--- src/rtl/osd_rect_overlay.sv ---
// -----------------------------------------------------------------------------
// osd_rect_overlay
//
// Draws one programmable rectangle (solid fill or outline) onto an Avalon-ST
// RGB video stream, one pixel per beat. Register values come from the OSD
// register bank conduit and are shadowed on every video-packet header beat, so
// CPU writes during a frame only take effect from the next frame.
//
// Optional feature macro: OSD_ALPHA_BLEND_EN
//   defined   : shadowed reg0 bit2 = 1 makes replaced pixels the per-channel
//               average of the incoming pixel and the colour.
//   undefined : reg0 bit2 is ignored; hit pixels take the colour exactly.
//
// Register map (reg i = conduit_signal[32*i+31:32*i]):
//   reg0 : bit0 enable, bit1 mode (0 fill, 1 border), bit2 blend
//   reg1 : x_start[15:0], x_end[31:16]
//   reg2 : y_start[15:0], y_end[31:16]
//   reg3 : colour[DATA_WIDTH-1:0]
//   reg4 : border thickness[3:0]
//   reg5 : line width in pixels[15:0] (0 means 65536)
//
// Ports:
//   clk, rst_n            : clock, synchronous active-low reset
//   conduit_signal        : flattened register vector from the register bank
//   din_*                 : Avalon-ST sink (data, valid, sop, eop, ready)
//   dout_*                : Avalon-ST source (data, valid, sop, eop, ready)
//
// Handshake: a beat moves on valid && ready. The block has a single output
// register; din_ready = dout_ready || !dout_valid, so a beat is accepted
// whenever the output register is empty or being drained this cycle, and the
// dout_* signals hold steady while dout_valid && !dout_ready.
//
// FSM state is held in state_q (type state_t) for hierarchical observation.
// -----------------------------------------------------------------------------
module osd_rect_overlay #(
  parameter int ADDR_WIDTH = 3,
  parameter int DATA_WIDTH = 24
) (
  input  logic                           clk,
  input  logic                           rst_n,
  input  logic [(1<<(ADDR_WIDTH+5))-1:0] conduit_signal,
  input  logic [DATA_WIDTH-1:0]          din_data,
  input  logic                           din_valid,
  input  logic                           din_startofpacket,
  input  logic                           din_endofpacket,
  output logic                           din_ready,
  output logic [DATA_WIDTH-1:0]          dout_data,
  output logic                           dout_valid,
  output logic                           dout_startofpacket,
  output logic                           dout_endofpacket,
  input  logic                           dout_ready
);

  localparam int CH_W = DATA_WIDTH / 3;

  typedef enum logic [1:0] {
    ST_IDLE  = 2'd0,
    ST_VIDEO = 2'd1,
    ST_PASS  = 2'd2
  } state_t;

  state_t state_q, state_d;

  // ---------------------------------------------------------------------------
  // Handshake
  // ---------------------------------------------------------------------------
  logic in_fire;
  assign din_ready = dout_ready || !dout_valid;
  assign in_fire   = din_valid && din_ready;

  // Only some conduit bits are meaningful; the rest are deliberately ignored.
  logic unused_conduit;
  assign unused_conduit = ^conduit_signal;

  // ---------------------------------------------------------------------------
  // Shadow registers, loaded on a video header beat
  // ---------------------------------------------------------------------------
  logic                  shadow_load;
  logic                  sh_en, sh_mode;
  logic [15:0]           sh_xs, sh_xe, sh_ys, sh_ye, sh_w;
  logic [3:0]            sh_t;
  logic [DATA_WIDTH-1:0] sh_colour;

  always_ff @(posedge clk) begin
    if (!rst_n) begin
      sh_en     <= 1'b0;
      sh_mode   <= 1'b0;
      sh_xs     <= '0;
      sh_xe     <= '0;
      sh_ys     <= '0;
      sh_ye     <= '0;
      sh_w      <= '0;
      sh_t      <= '0;
      sh_colour <= '0;
    end else if (shadow_load) begin
      sh_en     <= conduit_signal[0];
      sh_mode   <= conduit_signal[1];
      sh_xs     <= conduit_signal[32*1 +: 16];
      sh_xe     <= conduit_signal[32*1+16 +: 16];
      sh_ys     <= conduit_signal[32*2 +: 16];
      sh_ye     <= conduit_signal[32*2+16 +: 16];
      sh_colour <= conduit_signal[32*3 +: DATA_WIDTH];
      sh_t      <= conduit_signal[32*4 +: 4];
      sh_w      <= conduit_signal[32*5 +: 16];
    end
  end

`ifdef OSD_ALPHA_BLEND_EN
  logic sh_blend;
  always_ff @(posedge clk) begin
    if (!rst_n) begin
      sh_blend <= 1'b0;
    end else if (shadow_load) begin
      sh_blend <= conduit_signal[2];
    end
  end
`endif

  // ---------------------------------------------------------------------------
  // FSM: state register + next-state / control decode
  // ---------------------------------------------------------------------------
  logic cnt_clear, cnt_adv, pix_beat;

  always_ff @(posedge clk) begin
    if (!rst_n) begin
      state_q <= ST_IDLE;
    end else begin
      state_q <= state_d;
    end
  end

  always_comb begin
    state_d     = state_q;
    shadow_load = 1'b0;
    cnt_clear   = 1'b0;
    cnt_adv     = 1'b0;
    pix_beat    = 1'b0;
    if (in_fire) begin
      if (din_startofpacket) begin
        // A header always restarts parsing, even if the previous packet
        // never delivered its EOP.
        if (din_endofpacket) begin
          state_d = ST_IDLE;
        end else if (din_data[3:0] == 4'd0) begin
          state_d     = ST_VIDEO;
          shadow_load = 1'b1;
          cnt_clear   = 1'b1;
        end else begin
          state_d = ST_PASS;
        end
      end else begin
        if (state_q == ST_VIDEO) begin
          pix_beat = 1'b1;
          cnt_adv  = 1'b1;
        end
        // EOP beat is handled under the current state's rule above first.
        if (din_endofpacket) begin
          state_d = ST_IDLE;
        end
      end
    end
  end

  // ---------------------------------------------------------------------------
  // Pixel position counters
  // ---------------------------------------------------------------------------
  logic [15:0] x_q, y_q;
  logic [16:0] w_last;
  logic        x_wrap;

  // Width 0 stands for 65536 pixels, so the last column index is 0xFFFF.
  assign w_last = (sh_w == 16'd0) ? 17'h0FFFF : ({1'b0, sh_w} - 17'd1);
  assign x_wrap = ({1'b0, x_q} == w_last);

  always_ff @(posedge clk) begin
    if (!rst_n) begin
      x_q <= '0;
      y_q <= '0;
    end else if (cnt_clear) begin
      x_q <= '0;
      y_q <= '0;
    end else if (cnt_adv) begin
      if (x_wrap) begin
        x_q <= '0;
        if (y_q != 16'hFFFF) begin
          y_q <= y_q + 16'd1;
        end
      end else begin
        x_q <= x_q + 16'd1;
      end
    end
  end

  // ---------------------------------------------------------------------------
  // Hit test. Everything is widened to 17 bits and the "end - t" side is
  // rewritten as "pos + t > end" so no compare can wrap around.
  // ---------------------------------------------------------------------------
  logic [16:0] x17, y17, xs17, xe17, ys17, ye17, t17;
  logic        in_rect, on_border, hit;

  assign x17  = {1'b0, x_q};
  assign y17  = {1'b0, y_q};
  assign xs17 = {1'b0, sh_xs};
  assign xe17 = {1'b0, sh_xe};
  assign ys17 = {1'b0, sh_ys};
  assign ye17 = {1'b0, sh_ye};
  assign t17  = {13'd0, sh_t};

  // An inverted range (end < start) can never satisfy both bounds.
  assign in_rect   = (x17 >= xs17) && (x17 <= xe17) &&
                     (y17 >= ys17) && (y17 <= ye17);
  assign on_border = (x17 < xs17 + t17) || (x17 + t17 > xe17) ||
                     (y17 < ys17 + t17) || (y17 + t17 > ye17);
  assign hit       = pix_beat && sh_en && in_rect && (!sh_mode || on_border);

  // ---------------------------------------------------------------------------
  // Replacement pixel
  // ---------------------------------------------------------------------------
  logic [DATA_WIDTH-1:0] repl_pix;

`ifdef OSD_ALPHA_BLEND_EN
  logic [DATA_WIDTH-1:0] blend_pix;
  logic [CH_W:0]         ch_sum;

  always_comb begin
    blend_pix = '0;
    ch_sum    = '0;
    for (int c = 0; c < 3; c++) begin
      ch_sum = {1'b0, din_data[c*CH_W +: CH_W]} + {1'b0, sh_colour[c*CH_W +: CH_W]};
      blend_pix[c*CH_W +: CH_W] = ch_sum[CH_W:1];
    end
  end

  assign repl_pix = sh_blend ? blend_pix : sh_colour;
`else
  assign repl_pix = sh_colour;
`endif

  // ---------------------------------------------------------------------------
  // Output register stage
  // ---------------------------------------------------------------------------
  always_ff @(posedge clk) begin
    if (!rst_n) begin
      dout_valid         <= 1'b0;
      dout_data          <= '0;
      dout_startofpacket <= 1'b0;
      dout_endofpacket   <= 1'b0;
    end else if (din_ready) begin
      dout_valid <= din_valid;
      if (din_valid) begin
        dout_data          <= hit ? repl_pix : din_data;
        dout_startofpacket <= din_startofpacket;
        dout_endofpacket   <= din_endofpacket;
      end
    end
  end

endmodule

--- config.mk ---
export PLATFORM = ihp-sg13g2
export DESIGN_NAME = osd_rect_overlay
export DESIGN_NICKNAME = d
export VERILOG_FILES = /design/src/rtl/osd_rect_overlay.sv
export SDC_FILE = /design/constraint.sdc
export NUM_CORES = 1
export LEC_CHECK = 0
export ABC_CLOCK_PERIOD_IN_PS = 6700
export BUFFER_PORTS_ARGS = -buffer_cell sg13g2_buf_2
export CAP_MARGIN = 30
export CORE_MARGIN = 22
export CORE_UTILIZATION = 54
export CTS_CLUSTER_SIZE = 5
export DETAILED_ROUTE_END_ITERATION = 8
export PLACE_DENSITY = 0.81
export SLEW_MARGIN = 20
export SYNTH_ARGS = -nofsm -noshare
export SYNTH_HDL_FRONTEND = slang
export SYNTH_SLANG_ARGS = --single-unit
--- constraint.sdc ---
create_clock -name clk -period 6.7 [get_ports clk]
set_clock_uncertainty 0.05 [all_clocks]
set_input_delay 0.335 -clock clk [delete_from_list [all_inputs] [get_ports clk]]
set_output_delay 0.335 -clock clk [all_outputs]
set_load 0.02 [all_outputs]
--- ihp-sg13g2_excerpts/config.mk ---
# Some lines of ihp-sg13g2/config.mk
# A value set with ?= is a default, which the design's own settings replace.
export DONT_USE_CELLS += \
sg13g2_lgcp_1 \
sg13g2_sighold \
sg13g2_slgcp_1 \
sg13g2_dfrbp_2
export IO_PLACER_V ?= Metal2
export IO_PLACER_H ?= Metal3
export MIN_ROUTING_LAYER    ?= Metal2
export MAX_ROUTING_LAYER    ?= Metal5
--- ihp-sg13g2_excerpts/tech.lef ---
# Some lines of ihp-sg13g2/lef/sg13g2_tech.lef
LAYER Metal2
  TYPE ROUTING ;
  DIRECTION VERTICAL ;
  PITCH 0.48 ;
  WIDTH 0.20 ;
END Metal2
LAYER Metal3
  TYPE ROUTING ;
  DIRECTION HORIZONTAL ;
  PITCH 0.42 ;
  WIDTH 0.20 ;
END Metal3
LAYER Metal4
  TYPE ROUTING ;
  DIRECTION VERTICAL ;
  PITCH 0.48 ;
  WIDTH 0.20 ;
END Metal4
LAYER Metal5
  TYPE ROUTING ;
  DIRECTION HORIZONTAL ;
  PITCH 0.42 ;
  WIDTH 0.20 ;
END Metal5
# Some lines of ihp-sg13g2/lef/sg13g2_stdcell.lef
SITE CoreSite
  CLASS CORE ;
  SIZE 0.48 BY 3.78 ;
END CoreSite
--- ihp-sg13g2_excerpts/setRC.tcl ---
# Some lines of ihp-sg13g2/setRC.tcl
# kohm/um and pF/um, for estimates until the routed wires are extracted.
set_layer_rc -layer Metal2 -resistance 2.53519E-03 -capacitance 1.69121E-04
set_layer_rc -layer Metal3 -resistance 1.54329E-03 -capacitance 1.82832E-04
set_layer_rc -layer Metal4 -resistance 6.31424E-04 -capacitance 1.66454E-04
set_layer_rc -layer Metal5 -resistance 6.84051E-04 -capacitance 8.57431E-05
set_wire_rc -signal -resistance 2.07259E-03 -capacitance 1.73072E-04
set_wire_rc -clock -resistance 2.48603E-03 -capacitance 1.44812E-04
--- ihp-sg13g2_excerpts/cells.lib ---
/* Excerpt of the cell library that the flow read, with its values unchanged. It holds, for a
   selection of cell families, the type with the most instances after synthesis (run 1). It also
   covers part of the worst setup path after layout (run 1). Some of that path's arcs have their
   delay table, with only the index points near the path's slews and loads. Where several tables fit
   an arc's edges, the slowest sets its delay; tables that set no delay on this path are left out.
   Other cells, attributes and tables are omitted. */
/* ihp-sg13g2/lib/sg13g2_stdcell_typ_1p20V_25C.lib */
library (sg13g2_stdcell_typ_1p20V_25C) {
  delay_model : table_lookup;
  capacitive_load_unit (1,pf);
  leakage_power_unit : "1pW";
  time_unit : "1ns";
  voltage_unit : "1V";
  nom_temperature : 25;
  nom_voltage : 1.2;
  operating_conditions (sg13g2_stdcell_typ_1p20V_25C) {
    process : 1;
    temperature : 25;
    voltage : 1.2;
  }
  lu_table_template (TIMING_DELAY_7x7ds1) {
    variable_1 : input_net_transition;
    variable_2 : total_output_net_capacitance;
  }
  cell (sg13g2_a22oi_1) {
    area : 10.8486;
    pin (Y) {
      direction : "output";
      function : "!((A1*A2)+(B1*B2))";
      timing () {
        related_pin : "B1";
        timing_sense : negative_unate;
        timing_type : combinational;
        when : "(A1 * !A2)";
        cell_fall (TIMING_DELAY_7x7ds1) {
          index_1 ("0.0186, 0.0966, 0.174");
          index_2 ("0.001, 0.0234");
          values ( \
            "0.0392895, 0.132523", \
            "0.0650739, 0.169775", \
            "0.0807496, 0.201356" \
          );
        }
      }
    }
    pin (A1) {
      direction : "input";
      capacitance : 0.00310361;
      rise_capacitance : 0.00308057;
      fall_capacitance : 0.00312665;
    }
    pin (A2) {
      direction : "input";
      capacitance : 0.00309569;
      rise_capacitance : 0.00314706;
      fall_capacitance : 0.00304433;
    }
    pin (B1) {
      direction : "input";
      capacitance : 0.00303787;
      rise_capacitance : 0.00317505;
      fall_capacitance : 0.0029007;
    }
    pin (B2) {
      direction : "input";
      capacitance : 0.00301539;
      rise_capacitance : 0.00307879;
      fall_capacitance : 0.002952;
    }
  }
  cell (sg13g2_and2_1) {
    area : 9.072;
    cell_leakage_power : 137.61;
    pin (X) {
      direction : "output";
      function : "(A*B)";
    }
    pin (A) {
      direction : "input";
      capacitance : 0.00254256;
      rise_capacitance : 0.00254437;
      fall_capacitance : 0.00254074;
    }
    pin (B) {
      direction : "input";
      capacitance : 0.00253612;
      rise_capacitance : 0.0025895;
      fall_capacitance : 0.00248274;
    }
  }
  cell (sg13g2_buf_1) {
    area : 7.2576;
    cell_leakage_power : 110.317;
    pin (X) {
      direction : "output";
      function : "A";
      timing () {
        related_pin : "A";
        timing_sense : positive_unate;
        timing_type : combinational;
        cell_rise (TIMING_DELAY_7x7ds1) {
          index_1 ("0.0186, 0.0966, 0.174, 0.3294, 0.6408");
          index_2 ("0.0234, 0.039, 0.0648, 0.108");
          values ( \
            "0.115315, 0.158891, 0.230819, 0.350969", \
            "0.149228, 0.192875, 0.26469, 0.385024", \
            "0.170779, 0.214343, 0.286279, 0.406452", \
            "0.202704, 0.246186, 0.317797, 0.437829", \
            "0.249008, 0.292117, 0.363637, 0.483223" \
          );
        }
      }
    }
    pin (A) {
      direction : "input";
      capacitance : 0.00226339;
      rise_capacitance : 0.00229273;
      fall_capacitance : 0.00223405;
    }
  }
  cell (sg13g2_dfrbpq_1) {
    area : 48.9888;
    cell_leakage_power : 510.516;
    pin (Q) {
      direction : "output";
      function : "IQ";
      timing () {
        related_pin : "CLK";
        timing_sense : non_unate;
        timing_type : rising_edge;
        cell_rise (TIMING_DELAY_7x7ds1) {
          index_1 ("0.0186, 0.0966");
          index_2 ("0.039, 0.0648");
          values ( \
            "0.264872, 0.336742", \
            "0.303134, 0.374646" \
          );
        }
      }
    }
    pin (CLK) {
      direction : "input";
      capacitance : 0.00276968;
      rise_capacitance : 0.00296935;
      fall_capacitance : 0.00253673;
    }
    pin (D) {
      direction : "input";
      capacitance : 0.00141962;
      rise_capacitance : 0.00140953;
      fall_capacitance : 0.00142972;
    }
    pin (RESET_B) {
      direction : "input";
      capacitance : 0.00508666;
      rise_capacitance : 0.00509659;
      fall_capacitance : 0.00507838;
    }
    ff (IQ,IQN) {
      clear : "RESET_B'";
      clocked_on : "CLK";
      next_state : "D";
    }
  }
  cell (sg13g2_mux2_1) {
    area : 18.144;
    cell_leakage_power : 246.339;
    pin (X) {
      direction : "output";
      function : "(!S*A0)+(S*A1)";
    }
    pin (A0) {
      direction : "input";
      capacitance : 0.00278055;
      rise_capacitance : 0.00282301;
      fall_capacitance : 0.00273808;
    }
    pin (A1) {
      direction : "input";
      capacitance : 0.00288461;
      rise_capacitance : 0.0029269;
      fall_capacitance : 0.00284232;
    }
    pin (S) {
      direction : "input";
      capacitance : 0.00505031;
      rise_capacitance : 0.00509659;
      fall_capacitance : 0.00500403;
    }
  }
  cell (sg13g2_nand3_1) {
    area : 9.072;
    pin (Y) {
      direction : "output";
      function : "!(A*B*C)";
      timing () {
        related_pin : "C";
        timing_sense : negative_unate;
        timing_type : combinational;
        cell_fall (TIMING_DELAY_7x7ds1) {
          index_1 ("0.3294, 0.6408, 1.263");
          index_2 ("0.001, 0.0234");
          values ( \
            "0.123249, 0.295429", \
            "0.153729, 0.37037", \
            "0.191117, 0.4857" \
          );
        }
      }
    }
    pin (A) {
      direction : "input";
      capacitance : 0.00287977;
      rise_capacitance : 0.00291574;
      fall_capacitance : 0.0028438;
    }
    pin (B) {
      direction : "input";
      capacitance : 0.00300949;
      rise_capacitance : 0.00311491;
      fall_capacitance : 0.00290407;
    }
    pin (C) {
      direction : "input";
      capacitance : 0.00297917;
      rise_capacitance : 0.00310025;
      fall_capacitance : 0.00285809;
    }
  }
  cell (sg13g2_nor2_1) {
    area : 7.2576;
    cell_leakage_power : 82.9235;
    pin (Y) {
      direction : "output";
      function : "!(A+B)";
    }
    pin (A) {
      direction : "input";
      capacitance : 0.00304068;
      rise_capacitance : 0.00301218;
      fall_capacitance : 0.00306918;
    }
    pin (B) {
      direction : "input";
      capacitance : 0.00291906;
      rise_capacitance : 0.00299277;
      fall_capacitance : 0.00284534;
    }
  }
  cell (sg13g2_nor3_2) {
    area : 16.3296;
    pin (Y) {
      direction : "output";
      function : "!(A+B+C)";
      timing () {
        related_pin : "C";
        timing_sense : negative_unate;
        timing_type : combinational;
        cell_fall (TIMING_DELAY_7x7ds1) {
          index_1 ("0.0966, 0.174, 0.3294, 0.6408");
          index_2 ("0.001, 0.0468");
          values ( \
            "0.0433905, 0.121461", \
            "0.0543906, 0.156197", \
            "0.0677191, 0.208145", \
            "0.0840272, 0.283749" \
          );
        }
      }
    }
    pin (A) {
      direction : "input";
      capacitance : 0.00575969;
      rise_capacitance : 0.00569391;
      fall_capacitance : 0.00582547;
    }
    pin (B) {
      direction : "input";
      capacitance : 0.0057518;
      rise_capacitance : 0.00575015;
      fall_capacitance : 0.00575344;
    }
    pin (C) {
      direction : "input";
      capacitance : 0.00557185;
      rise_capacitance : 0.00574315;
      fall_capacitance : 0.00540054;
    }
  }
  cell (sg13g2_o21ai_1) {
    area : 9.072;
    pin (Y) {
      direction : "output";
      function : "!((A1+A2)*B1)";
      timing () {
        related_pin : "B1";
        timing_sense : negative_unate;
        timing_type : combinational;
        when : "(!A1 * A2)";
        cell_rise (TIMING_DELAY_7x7ds1) {
          index_1 ("0.0186, 0.0966, 0.174");
          index_2 ("0.001, 0.0234, 0.039");
          values ( \
            "0.0262113, 0.103863, 0.156151", \
            "0.049992, 0.147256, 0.200681", \
            "0.0625123, 0.18345, 0.241251" \
          );
        }
      }
    }
    pin (A1) {
      direction : "input";
      capacitance : 0.00337155;
      rise_capacitance : 0.00346418;
      fall_capacitance : 0.00327892;
    }
    pin (A2) {
      direction : "input";
      capacitance : 0.0033406;
      rise_capacitance : 0.00352754;
      fall_capacitance : 0.00315366;
    }
    pin (B1) {
      direction : "input";
      capacitance : 0.00320963;
      rise_capacitance : 0.00329962;
      fall_capacitance : 0.00311964;
    }
  }
}
Cells and area after synthesis (run 1), for the excerpt's cell types

Cells by type:

| library cell     | count | area of all instances (um^2) |
|---|---|---|
| dfrbpq_1         | 171   | 8377.1 |
| and2_1           | 163   | 1478.7 |
| buf_1            | 143   | 1037.8 |
| nor2_1           | 141   | 1023.3 |
| mux2_1           | 124   | 2249.9 |
| o21ai_1          | 105   | 952.6 |
| nand3_1          | 58    | 526.2 |
| nor3_2           | 56    | 914.5 |
| a22oi_1          | 33    | 358.0 |
| other types (30) | 706   | 7578.7 |
| total            | 1700  | 24496.8 |

Cell delays on the worst setup path of the routed design (run 1)

Extracted parasitics: loads include the wires, and delays are computed at the effective capacitance, not at the whole load.

Path type: register to register
Launch clock arrival: 0.3676 ns

Arc by arc:

| library cell | pins   | transitions | wire delay to the input (ns) | slew at the input (ns) | output load (pF) | cell delay (ns) | output arrival (ns) |
|---|---|---|---|---|---|---|---|
| dfrbpq_1     | CLK->Q | rise->rise  | 0.0000                       | 0.0260                 | 0.0454           | 0.2859          | 0.6535 |
| buf_1        | A->X   | rise->rise  | 0.0009                       | 0.1890                 | 0.0411           | 0.2228          | 0.8772 |
| a22oi_1      | B1->Y  | rise->fall  | 0.0004                       | 0.1730                 | 0.0155           | 0.1586          | 1.0362 |
| nor3_2       | B->Y   | fall->rise  | 0.0002                       | 0.1296                 | 0.0212           | 0.1896          | 1.2260 |
| nor2b_1      | A->Y   | rise->fall  | 0.0004                       | 0.1683                 | 0.0432           | 0.2050          | 1.4313 |
| nor4_1       | C->Y   | fall->rise  | 0.0011                       | 0.1585                 | 0.0312           | 0.5022          | 1.9346 |
| nand3_1      | C->Y   | rise->fall  | 0.0002                       | 0.5596                 | 0.0117           | 0.2437          | 2.1786 |
| o21ai_1      | A2->Y  | fall->rise  | 0.0002                       | 0.1680                 | 0.0040           | 0.1309          | 2.3097 |
| a221oi_1     | B1->Y  | rise->fall  | 0.0000                       | 0.0971                 | 0.0139           | 0.1382          | 2.4479 |
| o21ai_1      | B1->Y  | fall->rise  | 0.0002                       | 0.1373                 | 0.0065           | 0.0833          | 2.5314 |
| a22oi_1      | B1->Y  | rise->fall  | 0.0001                       | 0.1018                 | 0.0077           | 0.0978          | 2.6293 |
| o21ai_1      | A2->Y  | fall->rise  | 0.0002                       | 0.0757                 | 0.0379           | 0.3420          | 2.9714 |
| buf_1        | A->X   | rise->rise  | 0.0012                       | 0.3941                 | 0.0367           | 0.2491          | 3.2217 |
| buf_1        | A->X   | rise->rise  | 0.0004                       | 0.1565                 | 0.0555           | 0.2548          | 3.4769 |
| nor3_2       | C->Y   | rise->fall  | 0.0005                       | 0.2304                 | 0.0143           | 0.0927          | 3.5702 |
| nor3_2       | A->Y   | fall->rise  | 0.0003                       | 0.0705                 | 0.0042           | 0.1011          | 3.6715 |

Arrival time: 3.6716 ns
Required time: 6.8935 ns
Path slack: 3.2220 ns

==> metrics.txt, run 1 <==
post-layout util 61.2%; actual slew at the worst max-slew pin 0.560 ns; 1st-iter DRT viols 835; CP delay by family, top simple AND/OR/NAND/NOR gates; Die X 257 um; max-fanout violation count 1; TritonCTS buffer count 49; Max Freq 288 MHz; dpl cell area 26000 sq um; hold-fix buffer count after cts 0; Filler Cell Count 2375; largest net degree at the start of global routing 17; Layout area overhead 12.5%; Setup Buffers After CTS 0; CTS resizes 0; HPWL Detailed 40700 um; critical path depth 15; Well Taps 0; Post-Route WL 50800 um; Simple-Gate Fraction of Synth Area 30.3%; max-slew violation count 0; top-count cell post-synth dfrbpq_1; Pleak 1240 nW; Sink Count 171; H-tree levels 5; post-route cell area 27600 sq um; PortBufs 167; Final Cycle Share 51.9%; Tmin final 3.48 ns; row count 56; top cells by count, synth 171 x dfrbpq_1, 163 x and2_1, 143 x buf_1; # IOs 314; synthesized area 24500 sq um; top post-synthesis cells by area dfrbpq_1 34%, mux2_1 9.2%, and2_1 6.0%; grt Metal4 use 0.312%; Syn Inst Count 1700; vias in the first global route 11900; Distinct cells, synth 39; vias 12100; Max clock buf depth 3; worst path cell trace buf_1, a22oi_1, nor3_2, nor2b_1, nor4_1, nand3_1, o21ai_1, a221oi_1, o21ai_1, a22oi_1, o21ai_1, buf_1, buf_1, nor3_2, nor3_2; DR WL/cell 25.5 um; sequential area share after synthesis 34.2%; final setup violating endpoints 0; non-filler cells, final 1995; post-synthesis xor/xnor area fraction 6.34%; critical-path maximum fanout 8; DRT antenna net count 0; worst hold path type input pin to flip-flop; Hold Crit Depth 2; DRC 0; CP Capture Type flip-flop; max incr delay on CP 0.50 ns; Worst Path Required 6.89 ns; Metal2 usage 24.3%; PD cells 93.8 nW/um^2; YS warnings 1; total placed cells including tap cells 1935; Core ar. 45000 sq um; critical path class flip-flop to flip-flop; Max Cap Viol 0; clock root buffer buf_8; nets@finish 2272; gr usage total 9.98%; worst reg-to-reg path cell count 15; RSZ-0062 raised after global routing false; ANT cells 0; Power, Total 2.59 mW; Synth Flop Type dfrbpq_1; worst path bufs/invs 3; initial antenna violation count 0; largest family of logic cells by synthesized area simple AND/OR/NAND/NOR gates; gp weighted congestion 0.590; Die Span Y 257 um; status finished, violations left; Worst-path clk slew 0.03 ns; vias per std cell 6.05; setup TNS 0 ns; Mean Syn Cell Area 14.4 sq um; slew margin rel. 77.7%; Die Area 66000 sq um; final hold vios 0; post-synth top area cell dfrbpq_1; 1st-pass router iterations 5; Slowest-stage cell, CP nor4_1; Metal3 GRT Util 16.2%; CTS tree built; failing checks fanout limit; layer with the highest usage Metal2; worst skew pair latency 0.38 ns; Critical Path AT 3.67 ns; compound-cell area share of the yosys netlist 10.3%; post-synth top area share 34.2%; Worst IR Drop VDD 9.44 mV; grt total ovfl 0; global-route wire length before repair 78300 um; Initial Utilization 54.4%; share of cells above drive strength 1 14.5%; crit start category flip-flop; post-synthesis register bit count 171; post-synthesis mux area share 9.18%
where the power goes:
| group | switching [mW] | internal (mW) |
|---|---|---|
| clock network | 0.351 | 0.713 |
| registers | 0.00650 | 1.40 |
| logic | 0.0654 | 0.0500 |
| total | 0.423 | 2.16 |
metrics by stage:
stage	hold WS, ns	setup WS, ns
6_report	0.112	3.22
5_1_grt	0.0765	2.97
4_1_cts	0.0789	3.23
3_5_place_dp	0.279	3.23
3_3_place_gp	0.265	3.33
2_1_floorplan	0.247	4.48
path summary, 6_finish.rpt:
check                 endpoint  slack (ns)       start
hold / removal    repl_pix[11]        0.11       rst_n
setup reg to reg  dout_data[5]        3.22      x_q[1]
hold reg to reg     state_q[0]        0.29  state_q[0]
setup / recovery  dout_data[5]        3.22      x_q[1]
sequential cells by signal, summed over array words and instances, names as in the netlist:
name                flops
dout_data              24
repl_pix               24
sh_w                   16
sh_xe                  16
sh_xs                  16
sh_ye                  16
sh_ys                  16
x_q                    16
y_q                    16
sh_t                    4
state_q                 2
dout_endofpacket        1
dout_startofpacket      1
dout_valid              1
sh_en                   1
sh_mode                 1
final cells by class:
cell class	instances	area [sq um]	area share, %
Sequential cell	171	8380	30.4
Multi-Input combinational cell	1259	13700	49.9
Tie cell	171	1240	4.50
Clock buffer	49	1500	5.46
Timing Repair Buffer	277	2310	8.39
Inverter	57	316	1.15
Clock inverter	11	59.9	0.217
cell families after synthesis:
logic type | count (synthesis)
simple gates | 779
buf+inv | 269
compound gates | 249
flops | 171
mux | 124
xor+xnor | 107
other cells | 1
per-layer routing:
| layer | vias to the layer above | part of all wire, % | routed length (um) |
|---|---|---|---|
| Metal2 | 5355 | 50 | 25200 |
| Metal4 | 4 | 5.2 | 2630 |
| Metal1 | 6242 | - | - |
| Metal3 | 469 | 45 | 22900 |
| Metal5 | - | 0.020 | 10 |
cell usage in the layout (no fill, tap or decap), drive strengths merged, types with 34 or more instances in the layout:
master,count
nand4,34
buf,326
nand3,58
a21oi,69
nand2b,67
nand2,84
nor2,147
nor3,93
nor2b,37
tiehi,171
inv,68
o21ai,105
mux2,124
and2,163
dfrbpq,171
xnor2,77
No activity file was read; power rests on OpenSTA's default activity.
==> run 2: changes to the inputs <==
--- a/config.mk
+++ b/config.mk
@@ -5,7 +5,7 @@
 export SDC_FILE = /design/constraint.sdc
 export NUM_CORES = 1
 export LEC_CHECK = 0
-export ABC_CLOCK_PERIOD_IN_PS = 6700
+export ABC_CLOCK_PERIOD_IN_PS = 3500
 export BUFFER_PORTS_ARGS = -buffer_cell sg13g2_buf_2
 export CAP_MARGIN = 30
 export CORE_MARGIN = 22
==> constraint.sdc (replaced) <==
create_clock -name clk -period 3.5 [get_ports clk]
set_clock_uncertainty 0.05 [all_clocks]
set_input_delay 0.175 -clock clk [delete_from_list [all_inputs] [get_ports clk]]
set_output_delay 0.175 -clock clk [all_outputs]
set_load 0.02 [all_outputs]
==> metrics.txt, run 2 (synthesis results as in run 1) <==
Die X 257 um (unchanged); Worst IR Drop VDD 2.87 mV (was 9.44 mV); crit start category flip-flop (unchanged); Metal3 GRT Util 16.9% (was 16.2%); Hold Crit Depth 3 (was 2); setup TNS 0 ns (unchanged); slew margin rel. 81.8% (was 77.7%); 1st-iter DRT viols 1043 (was 835); TritonCTS buffer count 49 (unchanged); 1st-pass router iterations 5 (unchanged); max-slew violation count 0 (unchanged); status finished, violations left (unchanged); CTS tree built (unchanged); Die Area 66000 sq um (unchanged); ANT cells 0 (unchanged); Sink Count 171 (unchanged); grt Metal4 use 0.465% (was 0.312%); Power, Total 5.08 mW (was 2.59 mW); reg2reg start sh_t[0] (was x_q[1]); CP Capture Type flip-flop (unchanged); # IOs 314 (unchanged); clock root buffer buf_8 (unchanged); largest net degree at the start of global routing 17 (unchanged); DRC 0 (unchanged); Critical Path AT 3.67 ns (about the same); DRT antenna net count 0 (unchanged); Well Taps 0 (unchanged); Post-Route WL 57900 um (was 50800 um); critical-path maximum fanout 8 (unchanged); share of cells above drive strength 1 14.1% (was 14.5%); total placed cells including tap cells 1943 (was 1935); Initial Utilization 54.4% (unchanged); vias in the first global route 12600 (was 11900); grt total ovfl 0 (unchanged); critical path class flip-flop to flip-flop (unchanged); final setup violating endpoints 0 (unchanged); row count 56 (unchanged); HPWL Detailed 40900 um (was 40700 um); Worst-path clk slew 0.03 ns (about the same); Pleak 1180 nW (was 1240 nW); Max clock buf depth 3 (unchanged); CTS resizes 0 (unchanged); Max Freq 289 MHz (was 288 MHz); commonest cells after routing, fill and taps aside 173 x buf_2, 171 x dfrbpq_1, 171 x tiehi, 163 x and2_1, 141 x nor2_1 (was 171 x dfrbpq_1, 171 x tiehi, 167 x buf_2, 163 x and2_1, 141 x nor2_1); Tmin final 3.45 ns (was 3.48 ns); Layout area overhead 20.4% (was 12.5%); Core ar. 45000 sq um (unchanged); worst hold path type input pin to flip-flop (unchanged); gp weighted congestion 0.588 (was 0.590); initial antenna violation count 0 (unchanged); critical path launch point sh_t[0] (was x_q[1]); Worst Path Required 3.71 ns (was 6.89 ns); worst min-delay path startpoint conduit_signal[171] (was rst_n); Max Cap Viol 0 (unchanged); Die Span Y 257 um (unchanged); actual slew at the worst max-slew pin 0.456 ns (was 0.560 ns); non-filler cells, final 2118 (was 1995); layer with the highest usage Metal2 (unchanged); nets@finish 2395 (was 2272); Hold WS 0.0245 ns (was 0.112 ns); vias 13200 (was 12100); PortBufs 167 (unchanged); Metal2 usage 28.4% (was 24.3%); commonest non-fill, non-tap cell in the layout buf_2; vias per std cell 6.23 (was 6.05); global-route wire length before repair 86100 um (was 78300 um); max-fanout violation count 1 (unchanged); PD cells 172 nW/um^2 (was 93.8 nW/um^2); Final Cycle Share 98.7% (was 51.9%); worst skew pair latency 0.38 ns (about the same); final hold vios 0 (unchanged); DR WL/cell 27.4 um (was 25.5 um); gr usage total 11.1% (was 9.98%); worst reg-to-reg path cell count 18 (was 15); failing checks fanout limit (unchanged); H-tree levels 5 (unchanged)
==> run 2: cell count changes in the layout (fill, tap and decap cells not counted) <==
| cell | change |
|---|---|
| buf_1 | +4 |
| buf_2 | +6 |
| buf_4 | +1 |
| buf_8 | +2 |
| dlygate4sd3_1 | +110 |
==> run 2: layout make-up <==
class	count	area [sq um]
fillers	2138	15500
flip-flops and latches	171	8380
repair buffers	400	4250
clock buffers	49	1500
clock inverters	11	59.9
tie cells	171	1240
inverters	57	316
multi-input cells	1259	13700
==> run 2: power breakdown <==
group / switching (mW) / internal [mW]
logic: 0.157 / 0.162
clock network: 0.698 / 1.37
registers: 0.0156 / 2.68
total: 0.871 / 4.21
==> run 2: timing repair <==
action	4_1_cts	5_1_grt
setup endpoints to repair	0	7
setup buffers	0	5
hold buffers	91	19
hold endpoints to repair	90	19
==> run 2: metrics by stage <==
stage	setup WS, ns	utilization (%)	area [sq um]
floorplan	1.28	-	25700
global placement	0.511	57.9	26100
detailed placement	0.259	57.9	26100
CTS	0.0333	64.7	29100
global route	-0.0572	65.5	29500
finish	0.0456	65.5	29500
==> run 2: critical path, stage by stage (launching register included) <==
cell and delay (ns):
dfrbpq_1 0.23, buf_1 0.20, a22oi_1 0.16, o21ai_1 0.27, a21o_1 0.25, nand4_1 0.27, mux2_1 0.21, o21ai_1 0.09
or4_1 0.16, a21oi_2 0.03, a221oi_1 0.30, a22oi_1 0.12, o21ai_1 0.09, buf_8 0.12, buf_8 0.08, buf_1 0.16
nor3_2 0.07, nor3_2 0.10, dlygate4sd3_1 0.38
==> run 2: worst paths after layout <==
check	end	slack (ns)
worst max-delay path	dout_data[19]	0.05
worst min-delay path	sh_w[11]	0.02
worst max register to register	dout_data[19]	0.05
worst min register to register	state_q[0]	0.28
==> run 2: layer usage <==
metal | wire, um | part of all wire, %
Metal5 | 51 | 0.088
Metal4 | 4290 | 7.4
Metal3 | 24400 | 42
Metal2 | 29200 | 50
==> run 3: changes to the inputs <==
--- a/config.mk
+++ b/config.mk
@@ -6,13 +6,13 @@
 export NUM_CORES = 1
 export LEC_CHECK = 0
 export ABC_CLOCK_PERIOD_IN_PS = 3500
-export BUFFER_PORTS_ARGS = -buffer_cell sg13g2_buf_2
 export CAP_MARGIN = 30
 export CORE_MARGIN = 22
 export CORE_UTILIZATION = 54
 export CTS_CLUSTER_SIZE = 5
 export DETAILED_ROUTE_END_ITERATION = 8
-export PLACE_DENSITY = 0.81
+export DONT_BUFFER_PORTS = 1
+export PLACE_DENSITY = 0.73
 export SLEW_MARGIN = 20
 export SYNTH_ARGS = -nofsm -noshare
 export SYNTH_HDL_FRONTEND = slang
==> metrics.txt, run 3 (synthesis results as in run 1) <==
Worst Path Required 3.70 ns (was 3.71 ns); Filler Cell Count 2231 (was 2138); PD cells 176 nW/um^2 (was 172 nW/um^2); critical-path maximum fanout 8 (unchanged); vias per std cell 6.10 (was 6.23); Die Span Y 257 um (unchanged); clock root buffer buf_8 (unchanged); Tmin final 3.24 ns (was 3.45 ns); setup TNS 0 ns (unchanged); post-route cell area 28400 sq um (was 29500 sq um); max-slew violation count 0 (unchanged); DRT antenna net count 0 (unchanged); PortBufs 0 (was 167); Core ar. 45000 sq um (unchanged); HPWL Detailed 38200 um (was 40900 um); final hold vios 0 (unchanged); row count 56 (unchanged); pre-CTS worst setup slack 0.357 ns (was 0.259 ns); Pleak 1230 nW (was 1180 nW); global-route wire length before repair 80300 um (was 86100 um); largest net degree at the start of global routing 137 (was 17); Metal2 wire length 26700 um (was 29200 um); failing checks fanout limit (unchanged); Sink Count 171 (unchanged); Max clock buf depth 3 (unchanged); Post-Route WL 53200 um (was 57900 um); commonest cells after routing, fill and taps aside 171 x dfrbpq_1, 171 x tiehi, 163 x and2_1, 141 x nor2_1, 140 x dlygate4sd3_1 (was 173 x buf_2, 171 x dfrbpq_1, 171 x tiehi, 163 x and2_1, 141 x nor2_1); Initial Utilization 54.4% (unchanged); Layout area overhead 16.0% (was 20.4%); Setup Buffers After CTS 0 (unchanged); nets@finish 2251 (was 2395); actual slew at the worst max-slew pin 0.625 ns (was 0.456 ns); Max Cap Viol 0 (unchanged); worst reg-to-reg path cell count 15 (was 18); initial antenna violation count 0 (unchanged); vias 12100 (was 13200); reg2reg start sh_t[0] (unchanged); worst hold path type input pin to flip-flop (unchanged); gp weighted congestion 0.568 (was 0.588); critical path launch point sh_t[0] (unchanged); 1st-pass router iterations 5 (unchanged); hold-fix buffer count after cts 139 (was 91); Metal4 WL post-DR 2270 um (was 4290 um); Max Freq 308 MHz (was 289 MHz); worst min-delay path startpoint rst_n (was conduit_signal[171]); Die Area 66000 sq um (unchanged); DR WL/cell 26.9 um (was 27.4 um); DRC 0 (unchanged); Power, Total 5.00 mW (was 5.08 mW); max incr delay on CP 0.51 ns (was 0.38 ns); Worst-path clk slew 0.03 ns (about the same); share of cells above drive strength 1 6.38% (was 14.1%); total placed cells including tap cells 1752 (was 1943); Worst IR Drop VDD 2.51 mV (was 2.87 mV); reg-to-reg setup timing slack 0.26 ns (was 0.05 ns); vias in the first global route 12100 (was 12600); non-filler cells, final 1978 (was 2118); worst skew pair latency 0.37 ns (was 0.38 ns); worst path cell trace buf_1, a22oi_1, or4_1, a21oi_2, nand3_1, nor3_1, nand4_1, nand4_1, a221oi_1, o21ai_1, a22oi_1, o21ai_1, buf_1, and2_1, nor3_2 (was buf_1, a22oi_1, o21ai_1, a21o_1, nand4_1, mux2_1, o21ai_1, or4_1, a21oi_2, a221oi_1, a22oi_1, o21ai_1, buf_8, buf_8, buf_1, nor3_2, nor3_2, dlygate4sd3_1); TritonCTS buffer count 49 (unchanged); Well Taps 0 (unchanged); Die X 257 um (unchanged); worst path bufs/invs 2 (was 5); # IOs 314 (unchanged); CTS tree built (unchanged); Hold WS 0.00784 ns (was 0.0245 ns); critical path class flip-flop to flip-flop (unchanged); routed wl Metal3 24100 um (was 24400 um); status finished, violations left (unchanged); 1st-iter DRT viols 742 (was 1043); CTS resizes 0 (unchanged); max-fanout violation count 1 (unchanged); crit start category flip-flop (unchanged); slew margin rel. 75.1% (was 81.8%); grt total ovfl 0 (unchanged); final setup violating endpoints 0 (unchanged); Hold Crit Depth 3 (unchanged); Slowest-stage cell, CP o21ai_1 (was dlygate4sd3_1); Critical Path AT 3.44 ns (was 3.67 ns); CP delay by family, top simple AND/OR/NAND/NOR gates (was compound AO/OA/AOI/OAI gates); critical path depth 15 (was 18); post-layout worst setup margin 0.258 ns (was 0.0456 ns); gr usage total 10.2% (was 11.1%); Final Cycle Share 92.6% (was 98.7%); dpl cell area 24400 sq um (was 26100 sq um); H-tree levels 5 (unchanged); post-layout util 63.1% (was 65.5%); CP Capture Type flip-flop (unchanged)
## run 3: worst min-delay path, stage by stage
cell	delay [ns]
nand2_1	0.04
nand2b_1	0.12
nor2_1	0.06
## run 3: layout make-up
| type | count | area (sq um) | share of cell area (%) |
|---|---|---|---|
| sequential | 171 | 8380 | 29.5 |
| inverter | 57 | 316 | 1.11 |
| timing repair buffer | 256 | 3150 | 11.1 |
| multi-input combinational | 1259 | 13700 | 48.4 |
| antenna | 4 | 21.8 | 0.0766 |
| clock buffer | 49 | 1500 | 5.29 |
| clock inverter | 11 | 59.9 | 0.211 |
| tie | 171 | 1240 | 4.37 |
## run 3: path summary, 6_finish.rpt
| check | end |
|---|---|
| worst max-delay path | dout_data[4] |
| worst min-delay path | x_q[15] |
| worst max register to register | dout_data[4] |
| worst min register to register | state_q[0] |
## run 3: routing by layer
layer | part of all wire, % | vias to the layer above | GRT usage, %
Metal5 | 0.039 | - | 0
Metal2 | 50 | 5501 | 24.9
Metal3 | 45 | 351 | 16.8
Metal4 | 4.3 | 4 | 0.0332
Metal1 | - | 6209 | -
## run 3: where the power goes
part           internal, mW  switching [mW]
Combinational         0.129           0.114
Sequential             2.68          0.0308
Clock                  1.37           0.680
Total                  4.17           0.824
